--- config.mk ---
export PLATFORM = asap7
export DESIGN_NAME = unified_sram_arbiter
export DESIGN_NICKNAME = d
export VERILOG_FILES = /design/src/rtl/unified_sram_arbiter.sv
export SDC_FILE = /design/constraint.sdc
export NUM_CORES = 1
export LEC_CHECK = 0
export BUFFER_PORTS_ARGS = -buffer_cell BUFx3_ASAP7_75t_R
export CAP_MARGIN = 20
export CORE_MARGIN = 1.2
export CORE_UTILIZATION = 33
export CORNER = WC
export DETAILED_ROUTE_END_ITERATION = 7
export GPL_TIMING_DRIVEN = 0
export PLACE_DENSITY = 0.92
export SYNTH_ARGS = -nofsm -noshare
export SYNTH_HDL_FRONTEND = slang
export SYNTH_SLANG_ARGS = --single-unit
--- constraint.sdc ---
# times in ps, capacitances in fF
create_clock -name clk -period 440 [get_ports clk]
set_input_delay 66 -clock clk [delete_from_list [all_inputs] [get_ports clk]]
set_output_delay 66 -clock clk [all_outputs]
set_load 0.5 [all_outputs]
--- src/rtl/unified_sram_arbiter.sv ---
// unified_sram_arbiter
// Shares one synchronous single-port SRAM between the CPU instruction-fetch
// requester (i_*) and the data load/store requester (d_*). At most one access
// is granted per cycle. Each read response goes back to its owner exactly
// LATENCY cycles after the grant. A saturating counter records collisions.
//
// Ports:
//   clk, rst        clock, synchronous active-high reset
//   i_req/i_addr    instruction read request, held until i_gnt
//   i_gnt           instruction request accepted this cycle (combinational)
//   i_rvalid/i_rdata instruction read response
//   d_req/d_wen/d_addr/d_wdata  data request (d_wen == 0 means read)
//   d_gnt           data request accepted this cycle (combinational)
//   d_rvalid/d_rdata data read response
//   d_wack          data write completed
//   mem_en/mem_wen/mem_addr/mem_wdata  SRAM command port
//   mem_rdata       SRAM read data, valid LATENCY cycles after issue
//   conflict_cnt    cycles with both requests high, saturating at 16'hFFFF
module unified_sram_arbiter #(
    parameter int LATENCY = 1,
    parameter int AW      = 32,
    parameter int DW      = 32
) (
    input  logic              clk,
    input  logic              rst,
    input  logic              i_req,
    input  logic [AW-1:0]     i_addr,
    output logic              i_gnt,
    output logic              i_rvalid,
    output logic [DW-1:0]     i_rdata,
    input  logic              d_req,
    input  logic [DW/8-1:0]   d_wen,
    input  logic [AW-1:0]     d_addr,
    input  logic [DW-1:0]     d_wdata,
    output logic              d_gnt,
    output logic              d_rvalid,
    output logic              d_wack,
    output logic [DW-1:0]     d_rdata,
    output logic              mem_en,
    output logic [DW/8-1:0]   mem_wen,
    output logic [AW-1:0]     mem_addr,
    output logic [DW-1:0]     mem_wdata,
    input  logic [DW-1:0]     mem_rdata,
    output logic [15:0]       conflict_cnt
);

    localparam int BW = DW / 8;

    typedef enum logic [1:0] {
        TAG_NONE   = 2'd0,
        TAG_IREAD  = 2'd1,
        TAG_DREAD  = 2'd2,
        TAG_DWRITE = 2'd3
    } tag_e;

    typedef enum logic {
        WIN_INST = 1'b0,
        WIN_DATA = 1'b1
    } win_e;

    tag_e        tag_r [LATENCY];
    win_e        last_win_r;
    logic [15:0] conflict_cnt_r;

    logic        i_gnt_s;
    logic        d_gnt_s;
    logic        collide_s;
    tag_e        issue_tag_s;

    // Arbitration: a single requester wins outright; on a collision the side
    // that lost the previous collision wins. Everything is masked in reset.
    always_comb begin
        i_gnt_s   = 1'b0;
        d_gnt_s   = 1'b0;
        collide_s = 1'b0;
        if (rst) begin
            i_gnt_s   = 1'b0;
            d_gnt_s   = 1'b0;
            collide_s = 1'b0;
        end else if (i_req && d_req) begin
            collide_s = 1'b1;
            if (last_win_r == WIN_INST) begin
                d_gnt_s = 1'b1;
            end else begin
                i_gnt_s = 1'b1;
            end
        end else if (i_req) begin
            i_gnt_s = 1'b1;
        end else if (d_req) begin
            d_gnt_s = 1'b1;
        end else begin
            i_gnt_s = 1'b0;
            d_gnt_s = 1'b0;
        end
    end

    // SRAM command mux and the tag for the access issued this cycle.
    always_comb begin
        mem_en      = 1'b0;
        mem_wen     = {BW{1'b0}};
        mem_addr    = {AW{1'b0}};
        mem_wdata   = {DW{1'b0}};
        issue_tag_s = TAG_NONE;
        if (i_gnt_s) begin
            mem_en      = 1'b1;
            mem_addr    = i_addr;
            issue_tag_s = TAG_IREAD;
        end else if (d_gnt_s) begin
            mem_en      = 1'b1;
            mem_wen     = d_wen;
            mem_addr    = d_addr;
            mem_wdata   = d_wdata;
            issue_tag_s = (d_wen == {BW{1'b0}}) ? TAG_DREAD : TAG_DWRITE;
        end else begin
            mem_en      = 1'b0;
            issue_tag_s = TAG_NONE;
        end
    end

    // Tag shift register, collision winner memory and saturating counter.
    // Reset flushes every in-flight tag so no stale response can emerge.
    always_ff @(posedge clk) begin
        if (rst) begin
            for (int k = 0; k < LATENCY; k++) begin
                tag_r[k] <= TAG_NONE;
            end
            last_win_r     <= WIN_INST;
            conflict_cnt_r <= 16'd0;
        end else begin
            tag_r[0] <= issue_tag_s;
            for (int k = 1; k < LATENCY; k++) begin
                tag_r[k] <= tag_r[k-1];
            end
            if (collide_s) begin
                last_win_r <= d_gnt_s ? WIN_DATA : WIN_INST;
                if (conflict_cnt_r != 16'hFFFF) begin
                    conflict_cnt_r <= conflict_cnt_r + 16'd1;
                end else begin
                    conflict_cnt_r <= conflict_cnt_r;
                end
            end else begin
                last_win_r     <= last_win_r;
                conflict_cnt_r <= conflict_cnt_r;
            end
        end
    end

    // The pipeline tail lines up with the cycle in which mem_rdata is valid
    // for that access, so responses decode straight from the tail register.
    assign i_gnt        = i_gnt_s;
    assign d_gnt        = d_gnt_s;
    assign i_rvalid     = (tag_r[LATENCY-1] == TAG_IREAD);
    assign d_rvalid     = (tag_r[LATENCY-1] == TAG_DREAD);
    assign d_wack       = (tag_r[LATENCY-1] == TAG_DWRITE);
    assign i_rdata      = i_rvalid ? mem_rdata : {DW{1'b0}};
    assign d_rdata      = d_rvalid ? mem_rdata : {DW{1'b0}};
    assign conflict_cnt = conflict_cnt_r;

endmodule

======== Yosys cells after proc, flatten, opt, wreduce, memory -nomap -nowiden ========
Memory sizes are Yosys's and may differ from the RTL's.
Index checks and enable logic that the tools add are counted.
word-level totals
  logic and storage cells ................. 41
  memory bits (writable) .................. 2
  memories ................................ 1
  bits of input ports ..................... 136
  register bits after elaboration ......... 17
cells by class
  equal/unequal tests ..................... 4
  reduce and logical (&&, ||, !) cells .... 4
  multiplexer cells ....................... 29
  $add $sub $neg .......................... 1
memories
  memory  words  width  read ports  clocked after memory_dff  wr ports  line  source
  tag_r   1      2      1           0                         1         61    tag_e tag_r [LATENCY];
operators with widths
  kind                     count
  $mux W32                 6
  $mux W1                  18
  $add A16 B1 Y16 const B  1
  $ne A16 B16 Y1 const B   1
  $mux W4                  2
  $mux W2                  3
  $eq A2 B2 Y1 const B     2
  $logic_not A4 Y1         1
  $eq A2 B1 Y1 const B     1
  $reduce_and A2 Y1        1
  $reduce_or A2 Y1         1
  $logic_and A1 B1 Y1      1

======== Longest topological paths before layout ========
Gate-level depths: netlist (run 1).
  depth after elaboration ................. 7
  depth in mapped cells ................... 6
  gate-level depth less buffers ........... 4

======== Worst setup path after synthesis (run 1) ========
No wires, ideal clock.
  path kind ............................... reg2reg
  start point ............................. register conflict_cnt_r[4], in the netlist conflict_cnt[4]
  end point ............................... register conflict_cnt_r[9], in the netlist conflict_cnt[9]
  library setup time ...................... 7.9 ps
  cell stages (with the launch flop) ...... 7
  path buffers ............................ 2
  slack ................................... 12.8 ps
  arrival time ............................ 419.3 ps
  required time ........................... 432.1 ps
  path through ............................ DFFHQNx1 > OR5x1 > OR5x1 > BUFx6f > OR3x1 > OA211x2 > BUFx6f
between the ends
  word-level cells in the longest chain between the ends .. 2
  elaborated cells on any way between the ends .. 3
ends and longest elaborated chain
  item                                                                     line  source
  start: declaration                                                       63    logic [15:0] conflict_cnt_r;
  start signal: assignment                                                 137   conflict_cnt_r <= conflict_cnt_r + 16'd1;
  start signal: assignment                                                 139   conflict_cnt_r <= conflict_cnt_r;
  start signal: assignment                                                 143   conflict_cnt_r <= conflict_cnt_r;
  parallel branches: the longest is 2 deep, another holds $add A16 B1 Y16  -
Several ways; the timed one is not identified.
A chain may end at the register's enable or synchronous reset.

======== Worst setup path in the final report (run 1) ========
  start point ............................. register last_win_r
  end point ............................... output mem_addr[27]
between the ends
  word-level cells in the longest chain between the ends .. 5
  elaborated cells on any way between the ends .. 8
ends and longest elaborated chain
  item                      line  source
  start: declaration        62    win_e last_win_r;
  start signal: assignment  135   last_win_r <= d_gnt_s ? WIN_DATA : WIN_INST;
  start signal: assignment  142   last_win_r <= last_win_r;
  $mux W1                   82    if (last_win_r == WIN_INST) begin
  $mux W1                   80    end else if (i_req && d_req) begin
  $mux W1                   76    if (rst) begin
  $mux W32                  108   end else if (d_gnt_s) begin
  $mux W32 (*)              104   if (i_gnt_s) begin
  end: declaration          41    output logic [AW-1:0] mem_addr,
Mark *: on every way between the ends. The rest lies on a longest branch, timed or not.

==> run summary, run 1 <==
Pint: 0.0991 mW
Synth area leader: AND3x1
Clock Sinks: 19
Gate power share: 56.8%
largest net degree at the start of global routing: 11
r2r setup slk: 7 ps
TritonCTS Buffers: 3
Hold Worst Slack: 35.9 ps
FF+latch count, synth: 19
final instance area: 59.7 µm²
VDD IR-drop max: 1010 µV
Final setup viols: 3
CP endpoint: mem_addr[27]
top post-synthesis cells by area: AND3x1 20%, DFFHQNx1 18%, AO22x1 14%, AND2x2 11%, BUFx2 8.0%
cell area after synthesis: 31.1 µm²
Fin Setup TNS: -0.559 ps
layer with the highest usage: M2
Simple-Gate Fraction of Synth Area: 45.3%
Post-DP HPWL: 1450 µm
f_max: 2.27 GHz
Clk pwr share: 14.1%
reg2reg end: conflict_cnt[9]$_SDFFE_PP0P_
CTS Root Cell: BUFx2
clock skew: 6.10 ps
H-tree levels: 1
I/O pins: 290
hold-fix buffer count after cts: 0
Starting Density: 34.2%
Routability Congestion: 0.573
via count: 4,313
Total Nets Final: 727
post-synthesis compound-gate area fraction: 24.3%
ANT nets after route: 0
Worst R2R Path Depth: 6
DRT Pass-1 Iters: 3
data arrival time of the critical path: 374 ps
max cap viols: 0
routed wire length: 1650 µm
Post-Syn Instances: 293
share of cells above drive strength 1: 68.3%
grt total ovfl: 0
DIE AREA: 147 µm²
Cell Rows: 35
adder-cell share of the synthesized area: 0%
RSZ-0062 raised after global routing: true
vias in the first global route: 4,181
Die Ht: 12.1 µm
Antenna Cells: 0
Reg-to-Reg Start: conflict_cnt[2]$_SDFFE_PP0P_
Worst EP required: 374 ps
sequential area share after synthesis: 17.8%
Final period util: 100%
GR Util M2: 24.8%
main combinational cell family by area after synthesis: simple AND/OR/NAND/NOR gates
DR vias/cell: 6.53
endpoints failing hold: 0
status: complete, but fails checks
area grow syn2layout: 91.9%
Mapped Nets: 429
xor/xnor share of the synthesized area: 0%
worst skew pair latency: 70 ps
DR WL/cell: 2.50 µm
DRT iter0 DRCs: 90
IO buf count: 289
Reg clk slew, reported paths: 52 ps
CP endpoint kind: output pin
Warnings, synthesis: 1
core area: 90.8 µm²
Seq pwr share: 29.2%
# fillers: 471
placed instance area: 58.4 µm²
Synth Area per Inst: 0.106 µm²
sw frac: 29.0%
M4 usage: 11.5%
Slew @ Worst Pin: 94.9 ps
GRT Overall Usage: 12.8%
failing checks: setup timing
CP Class: flip-flop to output pin
CP max FO: 10
HP Class: input port to flip-flop
global-route wire length before repair: 2390 µm
Yosys top cell area share: 20.3%
unique cell type count in the Yosys netlist: 28
Worst Setup Start Kind: flip-flop
power per cell area: 2360 nW/µm²
deepest clock path buffer count: 2
Max Transition Viols Final: 0
sw power: 0.0409 mW
worst setup margin: -0.423 ps
max-slew headroom at the worst pin: 70.3%
Setup crit start: last_win_r$_SDFFE_PP0P_
Final min period: 440 ps
CTS tree: done
GR Util M3: 21.7%
die width: 12.1 µm
Static Leak: 1040 nW
drt drc: 0
==> through the flow <==
step	utilization, %	cells	setup slack [ps]	power (mW)
3_3_place_gp	64.3	652	-0.00905	0.119
5_1_grt	65.7	660	-11.0	0.145
2_1_floorplan	-	293	12.8	0.0698
3_5_place_dp	64.3	652	-0.902	0.120
6_report	65.7	660	-0.423	0.141
4_1_cts	65.1	659	0.799	0.139
==> routing by layer <==
metal  wire length (µm)  vias to the layer above
M7                    0                        -
M6                    0                        0
M5                  139                        0
M4                  355                      140
M3                  636                      457
M2                  518                     2072
M1                    -                     1644
==> power groups by stage <==
stage	Clock (mW)	Sequential, mW	Combinational (mW)
after floorplan	0	0.0429	0.0269
after global placement	0	0.0429	0.0763
after detailed placement	0	0.0430	0.0773
after CTS	0.0194	0.0411	0.0784
after global routing	0.0208	0.0412	0.0832
final	0.0198	0.0411	0.0801
==> sequential cells by signal, indices dropped and copies added (netlist names) <==
| register | count |
|---|---|
| conflict_cnt | 16 |
| last_win_r | 1 |
| tag_r | 2 |
==> worst max-delay path, stage by stage (launching register included) <==
cell and delay (ps):
DFFHQNx1 100, INVx1 22, OA211x2 69, BUFx6f 41, AO22x1 43, BUFx3 29
==> how the worst min path moves through the flow <==
stage                                             start                             to  cells after the start
after floorplan           conflict_cnt[15]$_SDFFE_PP0P_  conflict_cnt[15]$_SDFFE_PP0P_                      1
after global placement    conflict_cnt[15]$_SDFFE_PP0P_  conflict_cnt[15]$_SDFFE_PP0P_                      1
after detailed placement  conflict_cnt[15]$_SDFFE_PP0P_  conflict_cnt[15]$_SDFFE_PP0P_                      1
after CTS                                           rst  conflict_cnt[10]$_SDFFE_PP0P_                      3
after global routing                                rst  conflict_cnt[10]$_SDFFE_PP0P_                      3
final                                               rst  conflict_cnt[10]$_SDFFE_PP0P_                      3
==> synthesized netlist by cell type <==
library cell	n
BUFx2	34
OR5x1	5
BUFx6f	2
OR2x4	1
OR4x2	3
BUFx4f	1
OA211x2	10
OR2x2	1
INVx1	23
AOI21x1	2
AOI221x1	1
OA31x2	1
DFFHQNx1	19
AOI211x1	1
AO21x1	8
AND2x2	39
NOR2x1	7
AND4x1	3
AND5x1	1
NOR3x1	2
OA21x2	2
OR3x1	9
OR4x1	5
NAND2x1	3
AO22x1	32
OAI21x1	4
NAND3x1	2
AND3x1	72
==> logic make-up (layout without fill, tap and decap cells) <==
logic type,after synthesis,count (layout)
compound gates,61,61
buf+inv,60,357
flops,19,19
simple gates,153,153
==> timing repair <==
item | CTS | global route
setup buffers | 5 | 1
resized for setup | 13 | 23
pin swaps | 0 | 1
endpoints found under the setup margin | 71 | 101
==> layout make-up <==
class | instances | area [µm²] | area share [%]
buffer | 35 | 3.21 | 5.38
clock buffer | 4 | 0.292 | 0.489
inverter | 23 | 1.04 | 1.74
multi-input combinational | 214 | 21.8 | 36.5
sequential | 19 | 5.54 | 9.29
tap | 70 | 2.04 | 3.42
timing repair buffer | 295 | 25.7 | 43.2
==> cells in the final DEF (no fill, tap or decap), types with 3 or more instances in the layout <==
| cell | instances |
|---|---|
| AND2x2 | 39 |
| AND3x1 | 72 |
| AND4x1 | 3 |
| AO21x1 | 8 |
| AO22x1 | 22 |
| AO22x2 | 10 |
| BUFx2 | 24 |
| BUFx3 | 302 |
| BUFx4f | 3 |
| BUFx6f | 5 |
| DFFHQNx1 | 19 |
| INVx1 | 21 |
| NAND2x1 | 3 |
| NOR2x1 | 7 |
| OA211x2 | 10 |
| OAI21x1 | 4 |
| OR3x1 | 9 |
| OR4x1 | 5 |
| OR4x2 | 3 |
| OR5x1 | 5 |
No activity file was read; power rests on OpenSTA's default activity.
==> run 2: changes to the inputs <==
Settings changed: ABC_AREA set to 1, CORE_UTILIZATION 33 to 35.
==> run 2 against run 1 <==
  * Count of clock-buffer cells in the layout unchanged
  * Sequential share of layout area down 1.1 points
  * Area after synthesis up 18%
  * The run still ends with setup timing unresolved
  * Critical path type unchanged
  * Final area up 13%
  * Worst setup slack worse by 22 ps
  * Utilization up 0.74 points
  * Final cell count up 13%
==> run summary, run 2 <==
Reg clk slew, reported paths: 53 ps (was 52 ps)
CTS Root Cell: BUFx2 (unchanged)
H-tree levels: 1 (unchanged)
Mapped Nets: 505 (was 429)
Starting Density: 36.2% (was 34.2%)
global-route wire length before repair: 2540 µm (was 2390 µm)
Post-DP HPWL: 1470 µm (was 1450 µm)
max-slew headroom at the worst pin: 68.8% (was 70.3%)
Clk pwr share: 12.4% (was 14.1%)
Static Leak: 1150 nW (was 1040 nW)
share of cells above drive strength 1: 59.6% (was 68.3%)
sw power: 0.0502 mW (was 0.0409 mW)
TritonCTS Buffers: 3 (unchanged)
most common cell after layout, fill and taps aside: BUFx3 (unchanged)
ANT nets after route: 0 (unchanged)
CP endpoint kind: output pin (unchanged)
Post-synth ARST share: 0% (unchanged)
Warnings, synthesis: 1 (unchanged)
most frequent cells in the layout: 319 x BUFx3, 101 x AND3x1, 34 x NOR2x1 (was 302 x BUFx3, 72 x AND3x1, 39 x AND2x2)
DIE AREA: 160 µm² (was 147 µm²)
RSZ-0062 raised after global routing: true (unchanged)
Slew @ Worst Pin: 100 ps (was 94.9 ps)
unique cell type count in the Yosys netlist: 23 (was 28)
Worst EP required: 374 ps (about the same)
worst skew pair latency: 69 ps (was 70 ps)
status: complete, but fails checks (unchanged)
power per cell area: 2410 nW/µm² (was 2360 nW/µm²)
CP Class: flip-flop to output pin (unchanged)
VDD IR-drop max: 827 µV (was 1010 µV)
largest net degree at the start of global routing: 11 (unchanged)
via count: 4,952 (was 4,313)
routed wire length: 1700 µm (was 1650 µm)
data arrival time of the critical path: 396 ps (was 374 ps)
Gate power share: 61.4% (was 56.8%)
Antenna Cells: 0 (unchanged)
Post-Syn Instances: 369 (was 293)
Synth Area per Inst: 0.0995 µm² (was 0.106 µm²)
Worst Setup Start Kind: flip-flop (unchanged)
Cell Rows: 37 (was 35)
final design utilization: 66.4% (was 65.7%)
Pint: 0.111 mW (was 0.0991 mW)
crit-path cells: INVx1 -> NAND2x1 -> AND2x4 -> BUFx6f -> AO32x1 -> BUFx3 -> BUFx3 (was INVx1 -> OA211x2 -> BUFx6f -> AO22x1 -> BUFx3)
Final period util: 105% (was 100%)
Place WS: 17.5 ps (was -0.902 ps)
sequential area share after synthesis: 15.1% (was 17.8%)
Total Nets Final: 806 (was 727)
Routability Congestion: 0.569 (was 0.573)
Fin Setup TNS: -491 ps (was -0.559 ps)
cell area after synthesis: 36.7 µm² (was 31.1 µm²)
Final min period: 462 ps (was 440 ps)
Synth area leader: AND3x1 (unchanged)
Yosys top cell area share: 24.1% (was 20.3%)
IO buf count: 288 (was 289)
CP max stage delay: 93 ps (was 100 ps)
failing checks: setup timing (unchanged)
synth cell count leaders: 101 x AND3x1, 61 x BUFx2, 34 x NOR2x1, 32 x AO32x1, 31 x INVx1 (was 72 x AND3x1, 39 x AND2x2, 34 x BUFx2, 32 x AO22x1, 23 x INVx1)
deepest clock path buffer count: 2 (unchanged)
GRT Overall Usage: 12.1% (was 12.8%)
HP Class: input port to flip-flop (unchanged)
grt total ovfl: 0 (unchanged)
Synth Flop Type: DFFHQNx1 (unchanged)
CP max FO: 10 (unchanged)
Power Total: 0.162 mW (was 0.141 mW)
top post-synthesis cells by area: AND3x1 24%, DFFHQNx1 15%, BUFx2 12%, AO32x1 10%, NOR2x1 8.1% (was AND3x1 20%, DFFHQNx1 18%, AO22x1 14%, AND2x2 11%, BUFx2 8.0%)
DR WL/cell: 2.29 µm (was 2.50 µm)
Seq pwr share: 26.2% (was 29.2%)
area grow syn2layout: 83.6% (was 91.9%)
clock skew: 6.03 ps (was 6.10 ps)
Final setup viols: 26 (was 3)
die width: 12.6 µm (was 12.1 µm)
DRT iter0 DRCs: 65 (was 90)
Max Transition Viols Final: 0 (unchanged)
core area: 101 µm² (was 90.8 µm²)
drt drc: 0 (unchanged)
Slowest-stage cell, CP: DFFHQNx1 (unchanged)
Clock Sinks: 19 (unchanged)
most frequent CP cell: BUFx3
f_max: 2.16 GHz (was 2.27 GHz)
DR vias/cell: 6.66 (was 6.53)
max reg flops: 16 (unchanged)
endpoints failing hold: 0 (unchanged)
DRT Pass-1 Iters: 4 (was 3)
Die Ht: 12.6 µm (was 12.1 µm)
hold-fix buffer count after cts: 0 (unchanged)
I/O pins: 290 (unchanged)
CTS tree: done (unchanged)
worst setup margin: -22.4 ps (was -0.423 ps)
vias in the first global route: 4,711 (was 4,181)
max cap viols: 0 (unchanged)
most common cell in the netlist: AND3x1 (unchanged)
FF+latch count, synth: 19 (unchanged)
sw frac: 31.0% (was 29.0%)
run 2: changes by cell type after synthesis, sizes merged, moves of 21 or more:
cell / delta
NOR2: +35
AND3: +29
NAND2: +21
BUF: +29
AO32: +32
AO22: -32
AND2: -27
run 2: worst max-delay path, delay by kind of cell (launching register included):
kind | cells | cell delay [ps]
buffers and inverters | 4 | 116
AND/OR/NAND/NOR | 2 | 68
flip-flops | 1 | 93
AO/OA/AOI/OAI | 1 | 49
run 2: stage by stage:
step	hold slack, ps	area [µm²]	std cells
floorplan	83.2	36.7	369
global placement	85.9	64.0	731
detailed placement	87.4	64.0	731
CTS	2.66	65.7	741
global route	1.29	67.4	743
finish	4.00	67.4	743
run 2: logic make-up after synthesis:
logic type,after synthesis,share of synthesized area (%)
buf+inv,99,17.7
xor+xnor,2,0.874
compound gates,67,20.5
simple gates,182,45.8
flops,19,15.1
run 2: final cells by class:
class                           instances  area (µm²)
Inverter                               33        1.52
Timing Repair Buffer                  302        27.3
Tap cell                               74        2.16
Clock buffer                            4       0.292
Sequential cell                        19        5.54
Fill cell                             545        34.1
Buffer                                 60        5.83
Multi-Input combinational cell        251        24.8
run 2: final timing paths:
kind / start / end / slack (ps) / cells after the start
setup / recovery: last_win_r$_SDFFE_PP0P_ / mem_addr[23] / -22 / 7
hold / removal: rst / conflict_cnt[4]$_SDFFE_PP0P_ / 4 / 2
setup reg to reg: conflict_cnt[10]$_SDFFE_PP0P_ / conflict_cnt[1]$_SDFFE_PP0P_ / 24 / 7
hold reg to reg: conflict_cnt[15]$_SDFFE_PP0P_ / conflict_cnt[15]$_SDFFE_PP0P_ / 114 / 2
run 2: layer usage:
layer  track usage (%)  vias to the layer above  wire length (µm)
M2                24.3                     2429               545
M4                4.49                      174               216
M7                   0                        -                 0
M5                5.84                        0               150
M1                   -                     1842                 -
M3                24.3                      507               790
M6                   0                        0                 0
run 2: power by group through the flow:
stage	Combinational, mW	Clock, mW	Sequential (mW)
floorplan	0.0390	0	0.0441
detailed placement	0.0916	0	0.0442
finish	0.0996	0.0201	0.0424
CTS	0.0957	0.0201	0.0424
global route	0.103	0.0210	0.0425
global placement	0.0901	0	0.0442
run 2: timing repair:
item	CTS	global route
pin swaps	10	23
endpoints found under the hold margin	0	0
cloned	0	4
resized for setup	44	36
setup buffers	6	4
setup endpoints to repair	55	114
==> run 3: changes to the inputs <==
Settings changed: CELL_PAD_IN_SITES_DETAIL_PLACEMENT set to 1, CELL_PAD_IN_SITES_GLOBAL_PLACEMENT set to 2, CORE_UTILIZATION 35 to 17, REMOVE_ABC_BUFFERS set to 1.
==> run 3 against run 2 <==
  * The run now ends clean
  * Fmax increased by 6.9%
  * Via count decreased by 8.7%
  * Power decreased by 2.6%
  * First-iteration DRC count increased by 29%
  * Sequential share of layout area rose by 0.43 points
  * Worst setup slack gained 30 ps
  * Critical path depth decreased by 1
  * Utilization is 36 points lower
  * Hold slack better by 15 ps
  * Highest routed layer unchanged
==> run summary, run 3 (synthesized netlist as in run 2, its figures left out) <==
Hold Worst Slack: 18.9 ps (was 4.00 ps)
Reg clk slew, reported paths: 33 ps (was 53 ps)
Slew @ Worst Pin: 91.0 ps (was 100 ps)
DR vias/cell: 6.21 (was 6.66)
CTS tree: done (unchanged)
VDD IR-drop max: 685 µV (was 827 µV)
die width: 17.1 µm (was 12.6 µm)
fin cells: 728 (was 743)
Slowest-stage cell, CP: DFFHQNx1 (unchanged)
f_max: 2.31 GHz (was 2.16 GHz)
max reg flops: 16 (unchanged)
wl on M2: 593 µm (was 545 µm)
H-tree levels: 1 (unchanged)
Power Total: 0.158 mW (was 0.162 mW)
Post-DP HPWL: 1400 µm (was 1470 µm)
Cells after DPL: 705 (was 731)
max layer used: M5 (unchanged)
Cell Rows: 53 (was 37)
DRT iter0 DRCs: 84 (was 65)
Place WS: -146 ps (was 17.5 ps)
status: complete, no violations (was complete, but fails checks)
worst setup margin: 7.26 ps (was -22.4 ps)
Die Ht: 17.1 µm (was 12.6 µm)
most common cell after layout, fill and taps aside: BUFx3 (unchanged)
CP top delay family: buffers and inverters (unchanged)
M4 wire len: 307 µm (was 216 µm)
via count: 4,522 (was 4,952)
DRT Pass-1 Iters: 4 (unchanged)
Starting Density: 17.5% (was 36.2%)
core area: 209 µm² (was 101 µm²)
DR WL/cell: 2.38 µm (was 2.29 µm)
grt total ovfl: 0 (unchanged)
I/O pins: 290 (unchanged)
M3 Wirelength: 714 µm (was 790 µm)
Reg area: 5.57 µm² (was 5.54 µm²)
largest net degree at the start of global routing: 42 (was 11)
Worst Setup Start Kind: flip-flop (unchanged)
Final period util: 98.3% (was 105%)
drt drc: 0 (unchanged)
CP Class: flip-flop to output pin (unchanged)
IO buf count: 289 (was 288)
CP bufs+invs: 3 (was 4)
Routability Congestion: 0.543 (was 0.569)
share of cells above drive strength 1: 56.9% (was 59.6%)
Max Transition Viols Final: 0 (unchanged)
CP max stage delay: 85 ps (was 93 ps)
routed wire length: 1740 µm (was 1700 µm)
endpoints failing hold: 0 (unchanged)
Final setup viols: 0 (was 26)
TritonCTS Buffers: 3 (unchanged)
data arrival time of the critical path: 367 ps (was 396 ps)
CP max FO: 6 (was 10)
Total Nets Final: 759 (was 806)
ANT nets after route: 0 (unchanged)
DIE AREA: 292 µm² (was 160 µm²)
CP endpoint kind: output pin (unchanged)
Multi-input gate area: 25.8 µm² (was 24.8 µm²)
Antenna Cells: 0 (unchanged)
CTS Root Cell: BUFx4 (was BUFx2)
Worst EP required: 374 ps (about the same)
max-slew headroom at the worst pin: 71.6% (was 68.8%)
crit-path cells: INVx1 -> NAND2x1 -> BUFx6f -> AND2x6 -> AO32x1 -> BUFx3 (was INVx1 -> NAND2x1 -> AND2x4 -> BUFx6f -> AO32x1 -> BUFx3 -> BUFx3)
Clock Sinks: 19 (unchanged)
max cap viols: 0 (unchanged)
final design utilization: 30.7% (was 66.4%)
hold-fix buffer count after cts: 0 (unchanged)
GRT Overall Usage: 6.39% (was 12.1%)
HP Class: input port to flip-flop (unchanged)
RSZ-0062 raised after global routing: true (unchanged)
clock skew: 3.46 ps (was 6.03 ps)
area grow syn2layout: 75.4% (was 83.6%)
vias in the first global route: 4,375 (was 4,711)
Final min period: 433 ps (was 462 ps)
power per cell area: 2450 nW/µm² (was 2410 nW/µm²)
worst skew pair latency: 74 ps (was 69 ps)
most frequent cells in the layout: 292 x BUFx3, 101 x AND3x1, 34 x NOR2x1 (was 319 x BUFx3, 101 x AND3x1, 34 x NOR2x1)
global-route wire length before repair: 2390 µm (was 2540 µm)
Static Leak: 1050 nW (was 1150 nW)
# fillers: 1,282 (was 545)
deepest clock path buffer count: 2 (unchanged)
-- run 3: cell count changes in the layout (fill, tap and decap cells not counted), moves of 3 or more --
cell     before  now
BUFx4         1    4
BUFx6f       12    3
BUFx2        28    8
BUFx12f       6    3
AND2x4        1    6
BUFx3       319  292
-- run 3: cell type report --
type | instances | area share [%]
timing repair buffer | 309 | 43.4
multi-input combinational | 257 | 40.1
sequential | 19 | 8.65
tap | 106 | 4.80
inverter | 33 | 2.42
clock buffer | 4 | 0.589
-- run 3: path summary, 6_finish.rpt --
path | depth (start not counted) | end | slack (ps) | from
setup / recovery | 6 | mem_addr[3] | 7 | last_win_r$_SDFFE_PP0P_
hold / removal | 2 | conflict_cnt[4]$_SDFFE_PP0P_ | 19 | rst
setup reg to reg | 7 | conflict_cnt[6]$_SDFFE_PP0P_ | 48 | conflict_cnt[8]$_SDFFE_PP0P_
hold reg to reg | 2 | conflict_cnt[15]$_SDFFE_PP0P_ | 109 | conflict_cnt[15]$_SDFFE_PP0P_
-- run 3: timing repair --
item	CTS	global route
endpoints found under the setup margin	135	71
setup buffers	8	5
resized for setup	9	8
cloned	1	6
pin swaps	5	30
-- run 3: per-layer routing --
metal / global-route usage [%] / vias to the layer above
M1: - / 1754
M4: 5.00 / 127
M5: 2.71 / 0
M2: 12.5 / 2269
M3: 11.4 / 372
M7: 0 / -
M6: 0 / 0
-- run 3: through the flow --
| step | area [µm²] | TNS, ps |
|---|---|---|
| floorplan | 31.7 | -5677 |
| global placement | 60.1 | -20147 |
| detailed placement | 61.5 | -6228 |
| CTS | 62.8 | -243 |
| global route | 64.4 | -38.2 |
| finish | 64.4 | 0 |
-- run 3: where the power goes --
group | switching (mW) | internal (mW)
registers | 0.00131 | 0.0416
clock network | 0.0128 | 0.0114
logic | 0.0343 | 0.0555
total | 0.0484 | 0.108
